==> config.mk <==
export PLATFORM = ihp-sg13g2
export DESIGN_NAME = barrett_arbiter
export DESIGN_NICKNAME = d
export VERILOG_FILES = /design/src/rtl/ntt_pkg.sv /design/src/rtl/barrett_pipe.sv /design/src/rtl/barrett_arbiter.sv
export SDC_FILE = /design/constraint.sdc
export NUM_CORES = 1
export LEC_CHECK = 0
export BUFFER_PORTS_ARGS = -buffer_cell sg13g2_buf_2
export CORE_UTILIZATION = 60
export DETAILED_ROUTE_END_ITERATION = 8
export GPL_ROUTABILITY_DRIVEN = 0
export PLACE_DENSITY_LB_ADDON = 0.12
export REMOVE_ABC_BUFFERS = 1
export SYNTH_ARGS = -nofsm -noshare
export SYNTH_HDL_FRONTEND = slang
export SYNTH_SLANG_ARGS = --single-unit
==> constraint.sdc <==
create_clock -name clk -period 3.7 [get_ports clk]
set_input_delay 0.185 -clock clk [delete_from_list [all_inputs] [get_ports clk]]
set_output_delay 0.185 -clock clk [all_outputs]
set_load 0.01 [all_outputs]
==> src/rtl/ntt_pkg.sv <==
// ntt_pkg: shared Kyber modulus constants and coefficient types for the NTT datapath.
package ntt_pkg;
    localparam logic [15:0] Q_KYBER  = 16'd3329;
    localparam logic [31:0] MU_KYBER = 32'h13AFB7;
    typedef logic [15:0] coeff_t;
    typedef logic [31:0] wide_t;
endpackage

==> src/rtl/barrett_pipe.sv <==
// barrett_pipe: 3-stage Barrett reduction c mod Q with id tag and a single global advance.
module barrett_pipe
    import ntt_pkg::*;
#(
    parameter int          ID_W = 2,
    parameter logic [15:0] Q    = Q_KYBER,
    parameter logic [31:0] MU   = MU_KYBER
) (
    input  logic            clk,
    input  logic            rst,
    input  logic            advance,
    input  logic            in_valid,
    input  logic [ID_W-1:0] in_id,
    input  logic [31:0]     in_c,
    output logic            out_valid,
    output logic [ID_W-1:0] out_id,
    output logic [15:0]     out_data,
    output logic            busy
);
    logic            v1, v2;
    logic [ID_W-1:0] id1, id2;
    wide_t           c1, c2, qhat, qhat_n, r0, r1, r2;

    // qhat never exceeds floor(c/Q), so r0 lies in [0, 3Q)
    assign qhat_n = wide_t'(({32'd0, c1} * {32'd0, MU}) >> 32);
    assign r0     = c2 - qhat * {16'd0, Q};
    assign r1     = (r0 >= {16'd0, Q}) ? r0 - {16'd0, Q} : r0;
    assign r2     = (r1 >= {16'd0, Q}) ? r1 - {16'd0, Q} : r1;
    assign busy   = v1 | v2 | out_valid;

    always_ff @(posedge clk) begin
        if (rst) begin
            v1        <= 1'b0;
            v2        <= 1'b0;
            out_valid <= 1'b0;
            id1       <= '0;
            id2       <= '0;
            out_id    <= '0;
            c1        <= '0;
            c2        <= '0;
            qhat      <= '0;
            out_data  <= '0;
        end else if (advance) begin
            v1        <= in_valid;
            v2        <= v1;
            out_valid <= v2;
            if (in_valid) begin
                id1 <= in_id;
                c1  <= in_c;
            end
            if (v1) begin
                id2  <= id1;
                c2   <= c1;
                qhat <= qhat_n;
            end
            if (v2) begin
                out_id   <= id2;
                out_data <= coeff_t'(r2);
            end
        end
    end
endmodule

==> src/rtl/barrett_arbiter.sv <==
// barrett_arbiter: round-robin share of one Barrett reducer among NUM_REQ requesters.
// Define BARRETT_ARB_STATS_EN to add saturating per-requester accept counters on grant_cnt.
module barrett_arbiter
    import ntt_pkg::*;
#(
    parameter int          NUM_REQ = 4,
    parameter int          ID_W    = $clog2(NUM_REQ),
    parameter logic [15:0] Q       = Q_KYBER,
    parameter logic [31:0] MU      = MU_KYBER
) (
    input  logic                 clk,
    input  logic                 rst,
    input  logic [NUM_REQ-1:0]   req_valid,
    input  logic [NUM_REQ*32-1:0] req_data,
    output logic [NUM_REQ-1:0]   req_ready,
    output logic                 rsp_valid,
    output logic [ID_W-1:0]      rsp_id,
    output logic [15:0]          rsp_data,
    input  logic                 rsp_ready,
    output logic                 busy
`ifdef BARRETT_ARB_STATS_EN
    ,
    output logic [NUM_REQ*16-1:0] grant_cnt
`endif
);
    logic            advance, found, transfer;
    logic [ID_W-1:0] rr_ptr, winner, idx;
    wide_t           sel;

    assign advance = !(rsp_valid && !rsp_ready);

    // descending scan so the requester closest to rr_ptr is written last and wins
    always_comb begin
        found  = 1'b0;
        winner = '0;
        idx    = '0;
        for (int k = NUM_REQ - 1; k >= 0; k--) begin
            idx = ID_W'((int'(rr_ptr) + k) % NUM_REQ);
            if (req_valid[idx]) begin
                found  = 1'b1;
                winner = idx;
            end
        end
    end

    assign transfer  = advance && found && !rst;
    assign req_ready = transfer ? NUM_REQ'(1) << winner : '0;
    assign sel       = req_data[{winner, 5'd0} +: 32];

    always_ff @(posedge clk) begin
        if (rst) rr_ptr <= '0;
        else if (transfer) rr_ptr <= (winner == ID_W'(NUM_REQ - 1)) ? '0 : winner + 1'b1;
    end

    barrett_pipe #(.ID_W(ID_W), .Q(Q), .MU(MU)) u_pipe (
        .clk      (clk),
        .rst      (rst),
        .advance  (advance),
        .in_valid (transfer),
        .in_id    (winner),
        .in_c     (sel),
        .out_valid(rsp_valid),
        .out_id   (rsp_id),
        .out_data (rsp_data),
        .busy     (busy)
    );

`ifdef BARRETT_ARB_STATS_EN
    logic [15:0] cnt [NUM_REQ];

    always_ff @(posedge clk) begin
        for (int i = 0; i < NUM_REQ; i++) begin
            if (rst) cnt[i] <= '0;
            else if (req_ready[i] && req_valid[i] && cnt[i] != 16'hFFFF) cnt[i] <= cnt[i] + 16'd1;
        end
    end

    always_comb begin
        grant_cnt = '0;
        for (int i = 0; i < NUM_REQ; i++) grant_cnt[16*i +: 16] = cnt[i];
    end
`endif
endmodule

==> results of run 1 <==
==> cells in the final DEF, fill, tap and decap left out, drive strengths merged <==
cell type / count
buf: 2963
xnor2: 859
nand2: 629
o21ai: 590
a21oi: 579
nor2: 463
xor2: 208
nand3: 183
nor3: 180
inv: 171
nand2b: 169
nor2b: 166
a21o: 163
and2: 143
a22oi: 127
a221oi: 125
tiehi: 112
dfrbpq: 112
or2: 87
mux2: 64
nand4: 52
nor4: 51
or3: 42
mux4: 33
and3: 33
nand3b: 26
and4: 23
or4: 10
==> per-stage QoR <==
step	std cells	utilization (%)	instance area, um2	TNS, ns
floorplan	5400	-	60400	-25.62
global placement	7971	73.3	81500	-13.73
detailed placement	7971	73.3	81500	-18.61
CTS	8279	77.1	85700	-6.77
global route	8363	78.1	86800	-26.40
finish	8363	78.1	86800	-18.53
==> layout make-up <==
| cell class | count | share of cell area [%] |
|---|---|---|
| multi-input cells | 5005 | 62.3 |
| repair buffers | 2946 | 28.4 |
| inverters | 171 | 1.10 |
| clock buffers | 17 | 0.889 |
| flip-flops and latches | 112 | 6.38 |
| tie cells | 112 | 0.937 |
==> worst min-delay path by stage <==
stage	endpoint	slack, ns
after global routing	u_pipe.out_valid	0.16
after global placement	u_pipe.id1[0]	0.28
after detailed placement	u_pipe.id1[0]	0.29
after floorplan	u_pipe.c2[0]	0.24
after CTS	u_pipe.out_valid	0.14
final	u_pipe.out_valid	0.21
==> sequential cells by signal (all words and copies together), names as in the netlist <==
name              count
u_pipe.c2            32
rr_ptr                2
u_pipe.c1            32
u_pipe.out_data      16
u_pipe.v2             1
u_pipe.out_valid      1
u_pipe.out_id         2
u_pipe.id2            2
u_pipe.v1             1
u_pipe.id1            2
u_pipe.qhat          21
==> critical path: cells and delay by family, from the launching register on <==
| kind | cells | cell delay (ns) |
|---|---|---|
| buffers and inverters | 6 | 0.70 |
| AND/OR/NAND/NOR | 10 | 1.20 |
| AO/OA/AOI/OAI | 7 | 0.88 |
| XOR/XNOR | 6 | 0.97 |
| multiplexers | 1 | 0.26 |
| flip-flops | 1 | 0.22 |
==> cells in the mapped netlist (42+ instances only) <==
master and count:
sg13g2_a21o_1 163, sg13g2_buf_4 92, sg13g2_and2_1 143, sg13g2_or2_1 87
sg13g2_nand2b_1 169, sg13g2_xnor2_1 859, sg13g2_nor2_1 454, sg13g2_nor4_1 46
sg13g2_a21oi_1 572, sg13g2_dfrbpq_1 112, sg13g2_nor3_1 178, sg13g2_xor2_1 208
sg13g2_inv_1 164, sg13g2_buf_2 171, sg13g2_buf_1 426, sg13g2_a22oi_1 127
sg13g2_nand4_1 52, sg13g2_mux2_1 64, sg13g2_buf_8 63, sg13g2_o21ai_1 590
sg13g2_or3_1 42, sg13g2_nor2b_1 164, sg13g2_nand3_1 183, sg13g2_a221oi_1 125
sg13g2_nand2_1 623
==> logic make-up (layout without fill, tap and decap cells) <==
| logic type | count (synthesis) | count (layout) |
|---|---|---|
| AND/OR/NAND/NOR | 2257 | 2257 |
| buffers and inverters | 926 | 3134 |
| other | 1 | 112 |
| AO/OA/AOI/OAI | 1584 | 1584 |
| multiplexers | 97 | 97 |
| XOR/XNOR | 1067 | 1067 |
| flip-flops | 112 | 112 |
==> metal layers <==
| metal | GRT usage, % | wire (um) |
|---|---|---|
| Metal2 | 46.3 | 95800 |
| Metal4 | 2.58 | 27500 |
| Metal5 | 0.0998 | 1370 |
| Metal3 | 28.4 | 86500 |
==> timing repair <==
action,4_1_cts,5_1_grt
hold buffers,0,0
resized for setup,272,103
setup endpoints to repair,37,37
gates cloned,0,0
pin swaps,369,183
setup buffers,302,101
==> run summary, run 1 <==
The synthesized design spends more area on one cell type than any other, namely sg13g2_xnor2_1. In this run the tool buffered the top-level ports with 158 buffer cells. The count of inserted tapcells came out at 0. The register bit total from synthesis is 112, and the worst endpoint data arrival time is 4.46 ns.

The run gives 1 as the number of synthesis warnings. The tools report the cell at the root of the clock tree as sg13g2_buf_16. The number of buffers inserted during clock tree synthesis is 17.

The synthesized netlist devotes 28.8% of its cell area to simple gates. Setup repair after global routing could not meet its margin everywhere. Dividing the detail-routed via count by the number of cells gives 6.27. Between clock sinks in the finished design, the worst skew comes to 0.0167 ns.

The launch instance of the worst register-to-register path was u_pipe.qhat[2]. Cells with a size suffix above 1 make up 11.6% of the layout. The top cell type by area accounts for 18.6% of the synthesized area. The tools report the max-slew headroom at the worst pin as 61.8%.

In this run the vertical extent of the chip is 370 um. The classification of the worst-slack hold path was primary input to register. The initial antenna violation count is 0, and the maximum number of pins on one net before global-route repair is 17. The highest cell delay on the worst timing path is 0.26 ns, and the global-route congestion overflow total is 0.

The xor and xnor fraction of the mapped netlist area came out at 23.0%. The count of final max-slew check failures was 0. The hold slack is 0.214 ns, and the final worst-path setup slack is -0.658 ns. Worst-path maximum fanout: 7. The tools report the count of mapped cells out of synthesis as 6044. The area added between synthesis and finish is 29.1%.

Before antenna repair, the detailed router went through 6 iterations. Timing analysis after detailed placement gives a worst setup slack of -0.676 ns. The critical path is of the register to register type.

In this run, distinct cell masters in the synthesized netlist total 39. Of the synthesized area, sequential elements account for 8.16%. Critical-path cell with the highest stage delay: sg13g2_mux2_2. The die footprint was 0.137 mm2. The first global-routing pass estimated 311000 um of wire. The depth of the most critical reg-to-reg path was 30. Counting the fill cells in the layout gives 5324. The run finished, with violations left. The logs give 3.81 ns for the critical path data required time and 0.111 mm2 for the core box area. The number of global-route vias before repair was 46400. The tools report the startpoint type of the worst setup path as a register. Max-cap violations in this run came to 0. The worst path in the final design needs a cycle of 4.36 ns, including I/O delays and setup. The total routing usage reported by global routing is 18.9%.

The number of routed nets with antenna violations was 0. After synthesis, the largest family of logic cells by area is simple AND/OR/NAND/NOR gates. The logs give 169000 um for the HPWL after detailed placement and 37 for the number of endpoints failing setup at the final stage. TritonCTS built the clock tree.

The run gives 0 as the final hold violation count. The wire length per cell is 25.2 um. No sink is reached through more buffers than the 2 on the longest clock path. The first routing iteration left 4898 violations.

The worst setup path endpoint was u_pipe.out_data[7]. The initial core utilization was 60.5%. The checks that failed: max-fanout violations, negative setup slack. In this run the cell area of the synthesized design comes to 0.0672 mm2. Cell repeated most along the worst path: sg13g2_xnor2_1.

For flop-to-flop paths, the worst setup slack is -0.66 ns. Beginning of the critical path: u_pipe.qhat[2]. Along the worst hold path, the cell count comes to 3. The final critical-path share of the clock period works out to 118%. The achievable clock frequency came out at 229 MHz. Measured slew at the worst slew-check pin: 0.958 ns. In the synthesized netlist, mux cells make up 3.60% of the area. By area the synthesized netlist is led by sg13g2_xnor2_1 (19%), sg13g2_dfrbpq_1 (8.2%), sg13g2_o21ai_1 (8.0%).

Summing the areas of all compound-gate instances in the mapped netlist gives 23.7% of the synthesized area. The number of clock sinks came out at 112. The start point of the worst hold path was rsp_ready. For the clock latency of the later-clocked register in the worst-skew pair, the log shows 0.24 ns. The placement row count came out at 88. The floorplan step set the die width to 370 um.

The clock-pin slew on the worst setup and hold paths was 0.03 ns. Across the whole layout, storage elements account for 0.00554 mm2. The run gives 52400 as the overall via count from detail_route. The area of combinational cells with multiple inputs is 0.0541 mm2, and the final-stage net count is 8500. Averaged over all synthesized cells, the footprint is 11.1 um2. The kind of end point of the critical path was a register.

After detailed routing, the total wire length is 211000 um. For the H-tree depth, the log shows 4. The reg-to-reg endpoint was u_pipe.out_data[7]. The number of antenna diodes in the final layout is 0.

The number of remaining DRC errors is 0, and the max-fanout violation count is 1. Commonest register cell after synthesis: sg13g2_dfrbpq_1. 159 I/O pins were placed.
Power of run 1 is left out: the tool's default activity adds up to more than one toggle a clock period on the data nets, which glitch-free logic cannot reach.
==> run 2: changes to the inputs <==
--- a/config.mk
+++ b/config.mk
@@ -6,10 +6,12 @@
 export NUM_CORES = 1
 export LEC_CHECK = 0
 export BUFFER_PORTS_ARGS = -buffer_cell sg13g2_buf_2
-export CORE_UTILIZATION = 60
+export CELL_PAD_IN_SITES_DETAIL_PLACEMENT = 2
+export CELL_PAD_IN_SITES_GLOBAL_PLACEMENT = 2
+export CORE_UTILIZATION = 36
 export DETAILED_ROUTE_END_ITERATION = 8
 export GPL_ROUTABILITY_DRIVEN = 0
-export PLACE_DENSITY_LB_ADDON = 0.12
+export PLACE_DENSITY_LB_ADDON = 0.1
 export REMOVE_ABC_BUFFERS = 1
 export SYNTH_ARGS = -nofsm -noshare
 export SYNTH_HDL_FRONTEND = slang
==> run 2 against run 1 <==
The run still ends with max-fanout violations, negative setup slack unresolved. Clock skew grew 0.011 ns. Critical path depth is 4 higher. Non-clock buffer count rose by 151. Register-to-register slack got worse by 0.75 ns. Wire length increased by 52%. Design area rose by 2.3%. Maximum frequency fell by 15%. Hold slack got worse by 0.074 ns. Clock-buffer cell count did not move. First-iteration DRC count increased by 4.1%. Via count up 7.3%. Global-route usage is 2.0 points lower. Critical endpoint is now u_pipe.qhat[17].
==> run summary, run 2 (same netlist as run 1, synthesis figures left out) <==
The tools report the finished layout cell area as 0.0888 mm2. The tree is rooted in a sg13g2_buf_16. The number of remaining DRC errors is 0.

Static timing analysis puts the maximum clock frequency at 196 MHz. The min-delay analysis places its worst path in the category primary input to register. Family with the most delay on the worst path: compound AO/OA/AOI/OAI gates. The area added between synthesis and finish came out at 32.1%. After layout, the worst path uses 138% of the clock period. For this design, the CTS-stage hold fixing added 0 buffers. Number of global-route vias before repair: 54200.

The total placed instance area was 0.0834 mm2. Entering global routing, the biggest net connects 17 pins. Setup repair after global routing could not meet its margin everywhere. The H-tree depth is 4.

The start point of the worst hold path is rst. The run finished, with violations left. In this run, the number of DRC markers left after iteration 0 of detailed routing was 5098. The initial antenna violation count was 0; the number of buffers inserted during clock tree synthesis was 17.

The final wirelength came out at 321000 um. The die is 467 um tall. In this run the tightest slew margin relative to its limit is 66.9%.

The run gives 56300 as the overall via count from detail_route. The worst-path maximum fanout was 7; the worst setup slack before clock tree synthesis was -1.16 ns. For this floorplan the total number of well-tap instances is 0. The final worst-path setup slack came out at -1.41 ns.

The clock latency of the later-clocked register in the worst-skew pair is 0.26 ns, and the number of diodes added for antenna fixing is 0. The beginning of the critical path was u_pipe.c1[20]. Once the floorplan was initialized, standard cells occupied 36.5% of the core. The max-fanout violation count is 1, and the die footprint is 0.218 mm2. The largest registers in the layout are u_pipe.c1: 32 flops, u_pipe.c2: 32 flops, u_pipe.qhat: 21 flops. The via density per instance came out at 6.61. The setup path with the least slack is of type register to register.

The core box area was 0.184 mm2; the number of endpoints failing setup at the final stage was 37. The critical path data required time is 3.79 ns. The count of cells in the finished layout, fillers not included, comes to 8514. Startpoint type of the worst setup path: a register. The tools report the final hold violation count as 0. The run gives 0 as the count of final max-slew check failures.

Cells with a size suffix above 1 make up 12.6% of the layout. In this run the remaining antenna-violating nets after routing total 0. The net count of the finished layout is 8651. In this run the tool buffered the top-level ports with 158 buffer cells. The clock arrives with 0.0281 ns of skew. Clock-pin slew was measured on the worst setup and hold paths at 0.03 ns.

The run gives 112 as the number of clock sinks. 159 I/O pins were placed. Instance count after placement with tap cells included: 8173.

The tools report the worst endpoint data arrival time as 5.20 ns. The tool flagged a number of max-cap violations equal to 0. TritonCTS built the clock tree. The wire length per cell was 37.7 um.

The leading cell type in the layout, fill and taps excluded was sg13g2_buf_1. The first global-routing pass estimated 429000 um of wire. The run gives 16.9% as the total routing usage reported by global routing. The layout has 13500 filler cells. Core occupancy in the finished layout: 48.2%. The count of buffering cells on the critical path with inverters included came out at 10. For the pin with the worst max-slew slack, the measured transition is 0.830 ns.

In this run the deepest clock path goes through 2 buffers. Leaving out fill and tap cells, the most frequent cells in the layout are sg13g2_buf_1 (2296), sg13g2_xnor2_1 (859), sg13g2_nand2_1 (596). Global routing finished with a remaining overflow of 0.

The highest cell delay on the worst timing path is 0.33 ns, and the chip width is 467 um. The startpoint identified for the worst register-to-register timing path is u_pipe.c1[20]. Once detailed placement completed, the half-perimeter wirelength came to 227000 um. The checks that failed: max-fanout violations, negative setup slack. The initialized floorplan defines 113 standard-cell rows. The tools report the number of detailed-route iterations in the first pass as 5. The tools report the kind of end point of the critical path as a register. On the critical path, the stage with the largest delay is an instance of sg13g2_nor4_1. The final critical delay including setup and external delays was 5.11 ns.
==> run 2: changes by cell type in the layout (fill, tap and decap cells not counted), moves of 7 or more <==
| cell | before | now |
|---|---|---|
| sg13g2_nand2_1 | 606 | 596 |
| sg13g2_a21oi_2 | 62 | 79 |
| sg13g2_buf_1 | 2230 | 2296 |
| sg13g2_a21oi_1 | 517 | 500 |
| sg13g2_buf_2 | 562 | 576 |
| sg13g2_buf_4 | 51 | 82 |
| sg13g2_buf_8 | 95 | 137 |
| sg13g2_nand2_2 | 23 | 33 |
| sg13g2_nor4_1 | 23 | 30 |
| sg13g2_nor4_2 | 28 | 21 |
==> run 2: final timing paths <==
path	depth (start not counted)	end	slack [ns]
hold reg to reg	2	u_pipe.id1[0]	0.29
setup / recovery	34	u_pipe.qhat[17]	-1.41
hold / removal	2	rr_ptr[1]	0.14
setup reg to reg	34	u_pipe.qhat[17]	-1.41
==> run 2: timing repair <==
action / CTS / global route
gates resized for setup: 317 / 121
endpoints found under the setup margin: 37 / 37
setup buffers: 223 / 124
endpoints found under the hold margin: 0 / 0
pin swaps: 324 / 207
==> run 2: metrics by stage <==
step | hold WS (ns) | TNS (ns)
2_1_floorplan | 0.238 | -25.62
3_3_place_gp | 0.279 | -26.93
3_5_place_dp | 0.287 | -32.08
4_1_cts | 0.0352 | -14.65
5_1_grt | 0.0606 | -44.29
6_report | 0.141 | -37.22
==> run 2: metal layers <==
layer	wire length, um	GRT usage [%]	up-vias	share of wire (%)
Metal5	431	0.0266	-	0.13
Metal1	-	-	25300	-
Metal2	166000	43.1	27700	52
Metal3	122000	24.0	3226	38
Metal4	33500	2.32	58	10
==> run 2: worst register-to-register path, delay by kind of cell, from the launching register on <==
| family | cells | stage delay [ns] |
|---|---|---|
| AO/OA/AOI/OAI | 17 | 2.30 |
| AND/OR/NAND/NOR | 6 | 1.05 |
| flip-flops | 1 | 0.25 |
| buffers and inverters | 10 | 1.30 |
| XOR/XNOR | 1 | 0.08 |
==> run 2: layout make-up <==
type	count	area (um2)	share of cell area [%]
Multi-Input combinational cell	5005	54100	61.0
Inverter	171	960	1.08
Sequential cell	112	5530	6.23
Timing Repair Buffer	3097	26600	29.9
Tie cell	112	813	0.916
Clock buffer	17	771	0.869
Power of run 2 is left out for the same reason.
==> run 3: changes to the inputs <==
--- a/config.mk
+++ b/config.mk
@@ -8,9 +8,8 @@
 export BUFFER_PORTS_ARGS = -buffer_cell sg13g2_buf_2
 export CELL_PAD_IN_SITES_DETAIL_PLACEMENT = 2
 export CELL_PAD_IN_SITES_GLOBAL_PLACEMENT = 2
-export CORE_UTILIZATION = 36
+export CORE_UTILIZATION = 40
 export DETAILED_ROUTE_END_ITERATION = 8
-export GPL_ROUTABILITY_DRIVEN = 0
 export PLACE_DENSITY_LB_ADDON = 0.1
 export REMOVE_ABC_BUFFERS = 1
 export SYNTH_ARGS = -nofsm -noshare
==> constraint.sdc (replaced) <==
create_clock -name clk -period 4.8 [get_ports clk]
set_input_delay 0.24 -clock clk [delete_from_list [all_inputs] [get_ports clk]]
set_output_delay 0.24 -clock clk [all_outputs]
set_load 0.01 [all_outputs]
==> run 3 against run 2 <==
The flow finishes with violations (max-fanout violations). First-iteration DRC count shrank 45%. Maximum frequency grew 9.1%. Highest routed layer unchanged. Critical path type unchanged. Die area shrank 9.3%. Critical endpoint unchanged.
==> run summary, run 3 (same netlist as run 1, synthesis figures left out) <==
The flow ran to the end, but the final reports show violations. The checks that failed: max-fanout violations. The wire length per cell was 35.0 um. The startpoint type of the worst setup path is a register. The detailed router finished its first iteration with 2788 violations. For the achievable clock frequency, the log shows 214 MHz. In the layout the commonest cells are sg13g2_xnor2_1 (859), sg13g2_buf_1 (796), sg13g2_nand2_1 (606).

The count of buffers added on input and output ports is 158. The run gives 0.00552 mm2 as the flip-flop and latch area. The critical-path cell with the highest stage delay was sg13g2_xnor2_1. Once the floorplan was initialized, standard cells occupied 40.2% of the core.

The via density per instance is 6.57. TritonCTS built the clock tree. Detailed placement ended at an HPWL of 194000 um. For this run, the detailed router's first-pass iteration total came to 5.

Across the run, the number of max-cap violations was 0. The critical setup path kind is register to register. Measured along the x axis, the die boundary spans 445 um.

After detailed routing, the number of remaining DRC violations is 0. The final-stage net count is 6728, and the final critical-path share of the clock period is 97.5%. The clock latency of the later-clocked register in the worst-skew pair came out at 0.25 ns. The max-fanout violation count was 1. Across every metal layer, demand over resource in global routing totals 14.2%. After global routing the overflow that remains totals 0.

The final critical delay including setup and external delays came out at 4.68 ns. In this run the worst hold path is classified as primary input to register. CTS placed an instance of sg13g2_buf_16 at the clock tree root.

The count of inserted tapcells was 0. The final hold violation count is 0, and the area added between synthesis and finish is 6.35%. The congestion estimate from routability-driven global placement came to 0.518. Number of endpoints failing setup at the final stage: 0. Cells with a size suffix above 1 make up 8.25% of the layout. Headroom to the max-slew limit came out at 62.6%. The logs give 0 for the number of diodes added for antenna fixing and 4.79 ns for the worst endpoint data arrival time.

Across the routed clock network, the largest skew measured is 0.0209 ns. Maximum number of pins on one net before global-route repair: 17. The final-layout fill cell count was 12300. The logs give 43300 for the number of global-route vias before repair and 0.167 mm2 for the core box area. Measured along the y axis, the die boundary spans 445 um. The highest cell delay on the worst timing path works out to 0.43 ns. The worst-path maximum fanout came out at 8. Among the stages of the critical path, the cell type that occurs most often is sg13g2_o21ai_1. The run gives 0 as the count of hold-fix buffers inserted at cts.

Leaving out fill and tap cells, the most frequent cell in the layout is sg13g2_xnor2_1. The tightest hold path in the finished design has a slack of 0.276 ns. In this run, CTS created clock tree buffers numbering 17. STA classifies the critical path endpoint as a register. The run gives 0 as the count of final max-slew check failures. In the final layout, the registers with the most flip-flops are u_pipe.c1: 32 flops, u_pipe.c2: 32 flops, u_pipe.qhat: 21 flops. The logs give 3 for the initial antenna violation count and 0.0536 mm2 for the area of combinational cells with multiple inputs. Setup repair after global routing could not meet its margin everywhere.

During I/O placement, the number of pins put on the boundary was 159. Detailed routing inserted a total of 43300 vias. The number of clock sinks came out at 112.

The die footprint is 0.198 mm2. The final wirelength came out at 231000 um. CTS built an H-tree with a depth of 4.

The first global-routing pass estimated 328000 um of wire. No sink is reached through more buffers than the 2 on the longest clock path. The measured slew at the worst slew-check pin was 0.937 ns. The number of routed nets with antenna violations came out at 0. The floorplan has 108 rows.

The critical path data required time came out at 4.91 ns. The clock-pin slew on the worst setup and hold paths works out to 0.03 ns.
[run 3: metrics by stage]
| step | TNS [ns] | instance area (um2) | setup WS [ns] | util (%) | cells |
|---|---|---|---|---|---|
| finish | 0 | 71500 | 0.118 | 42.8 | 6591 |
| detailed placement | -5.97 | 67400 | -0.372 | 40.3 | 6271 |
| CTS | -0.0187 | 68600 | -0.0187 | 41.0 | 6327 |
| floorplan | 0 | 60400 | 0.186 | - | 5400 |
| global placement | -3.20 | 67400 | -0.257 | 40.3 | 6271 |
| global route | -2.24 | 71500 | -0.170 | 42.8 | 6591 |
[run 3: what timing repair did]
action	CTS	global route
pin swaps	30	189
resized for setup	14	192
setup buffers	39	266
endpoints found under the setup margin	21	37
[run 3: cell type report]
type | instances | area share, %
Sequential cell | 112 | 7.73
Clock buffer | 17 | 1.08
Inverter | 171 | 1.33
Multi-Input combinational cell | 5005 | 75.0
Timing Repair Buffer | 1174 | 13.7
Tie cell | 112 | 1.14
[run 3: path summary, 6_finish.rpt]
check | slack [ns] | to | cells past startpoint | start
setup / recovery | 0.12 | u_pipe.qhat[17] | 28 | u_pipe.c1[16]
hold / removal | 0.28 | u_pipe.out_valid | 3 | rsp_ready
hold reg to reg | 0.29 | u_pipe.out_data[5] | 2 | u_pipe.out_data[5]
setup reg to reg | 0.12 | u_pipe.qhat[17] | 28 | u_pipe.c1[16]
[run 3: critical path: cells and delay by family (launching register included)]
family	cells	cell delay, ns
AOI/OAI and AO/OA	12	1.45
DFF	1	0.27
buffers and inverters	4	0.45
and+or+nand+nor	7	1.12
xor gates and xnor gates	5	1.28
[run 3: per-layer routing]
metal   GRT usage, %  routed length [um]  vias to the layer above
Metal1             -                   -                    21300
Metal2          34.7              121000                    20900
Metal3          23.0              101000                     1116
Metal4         0.244                8590                       13
Metal5             0                 164                        -
Power of run 3 is left out for the same reason.
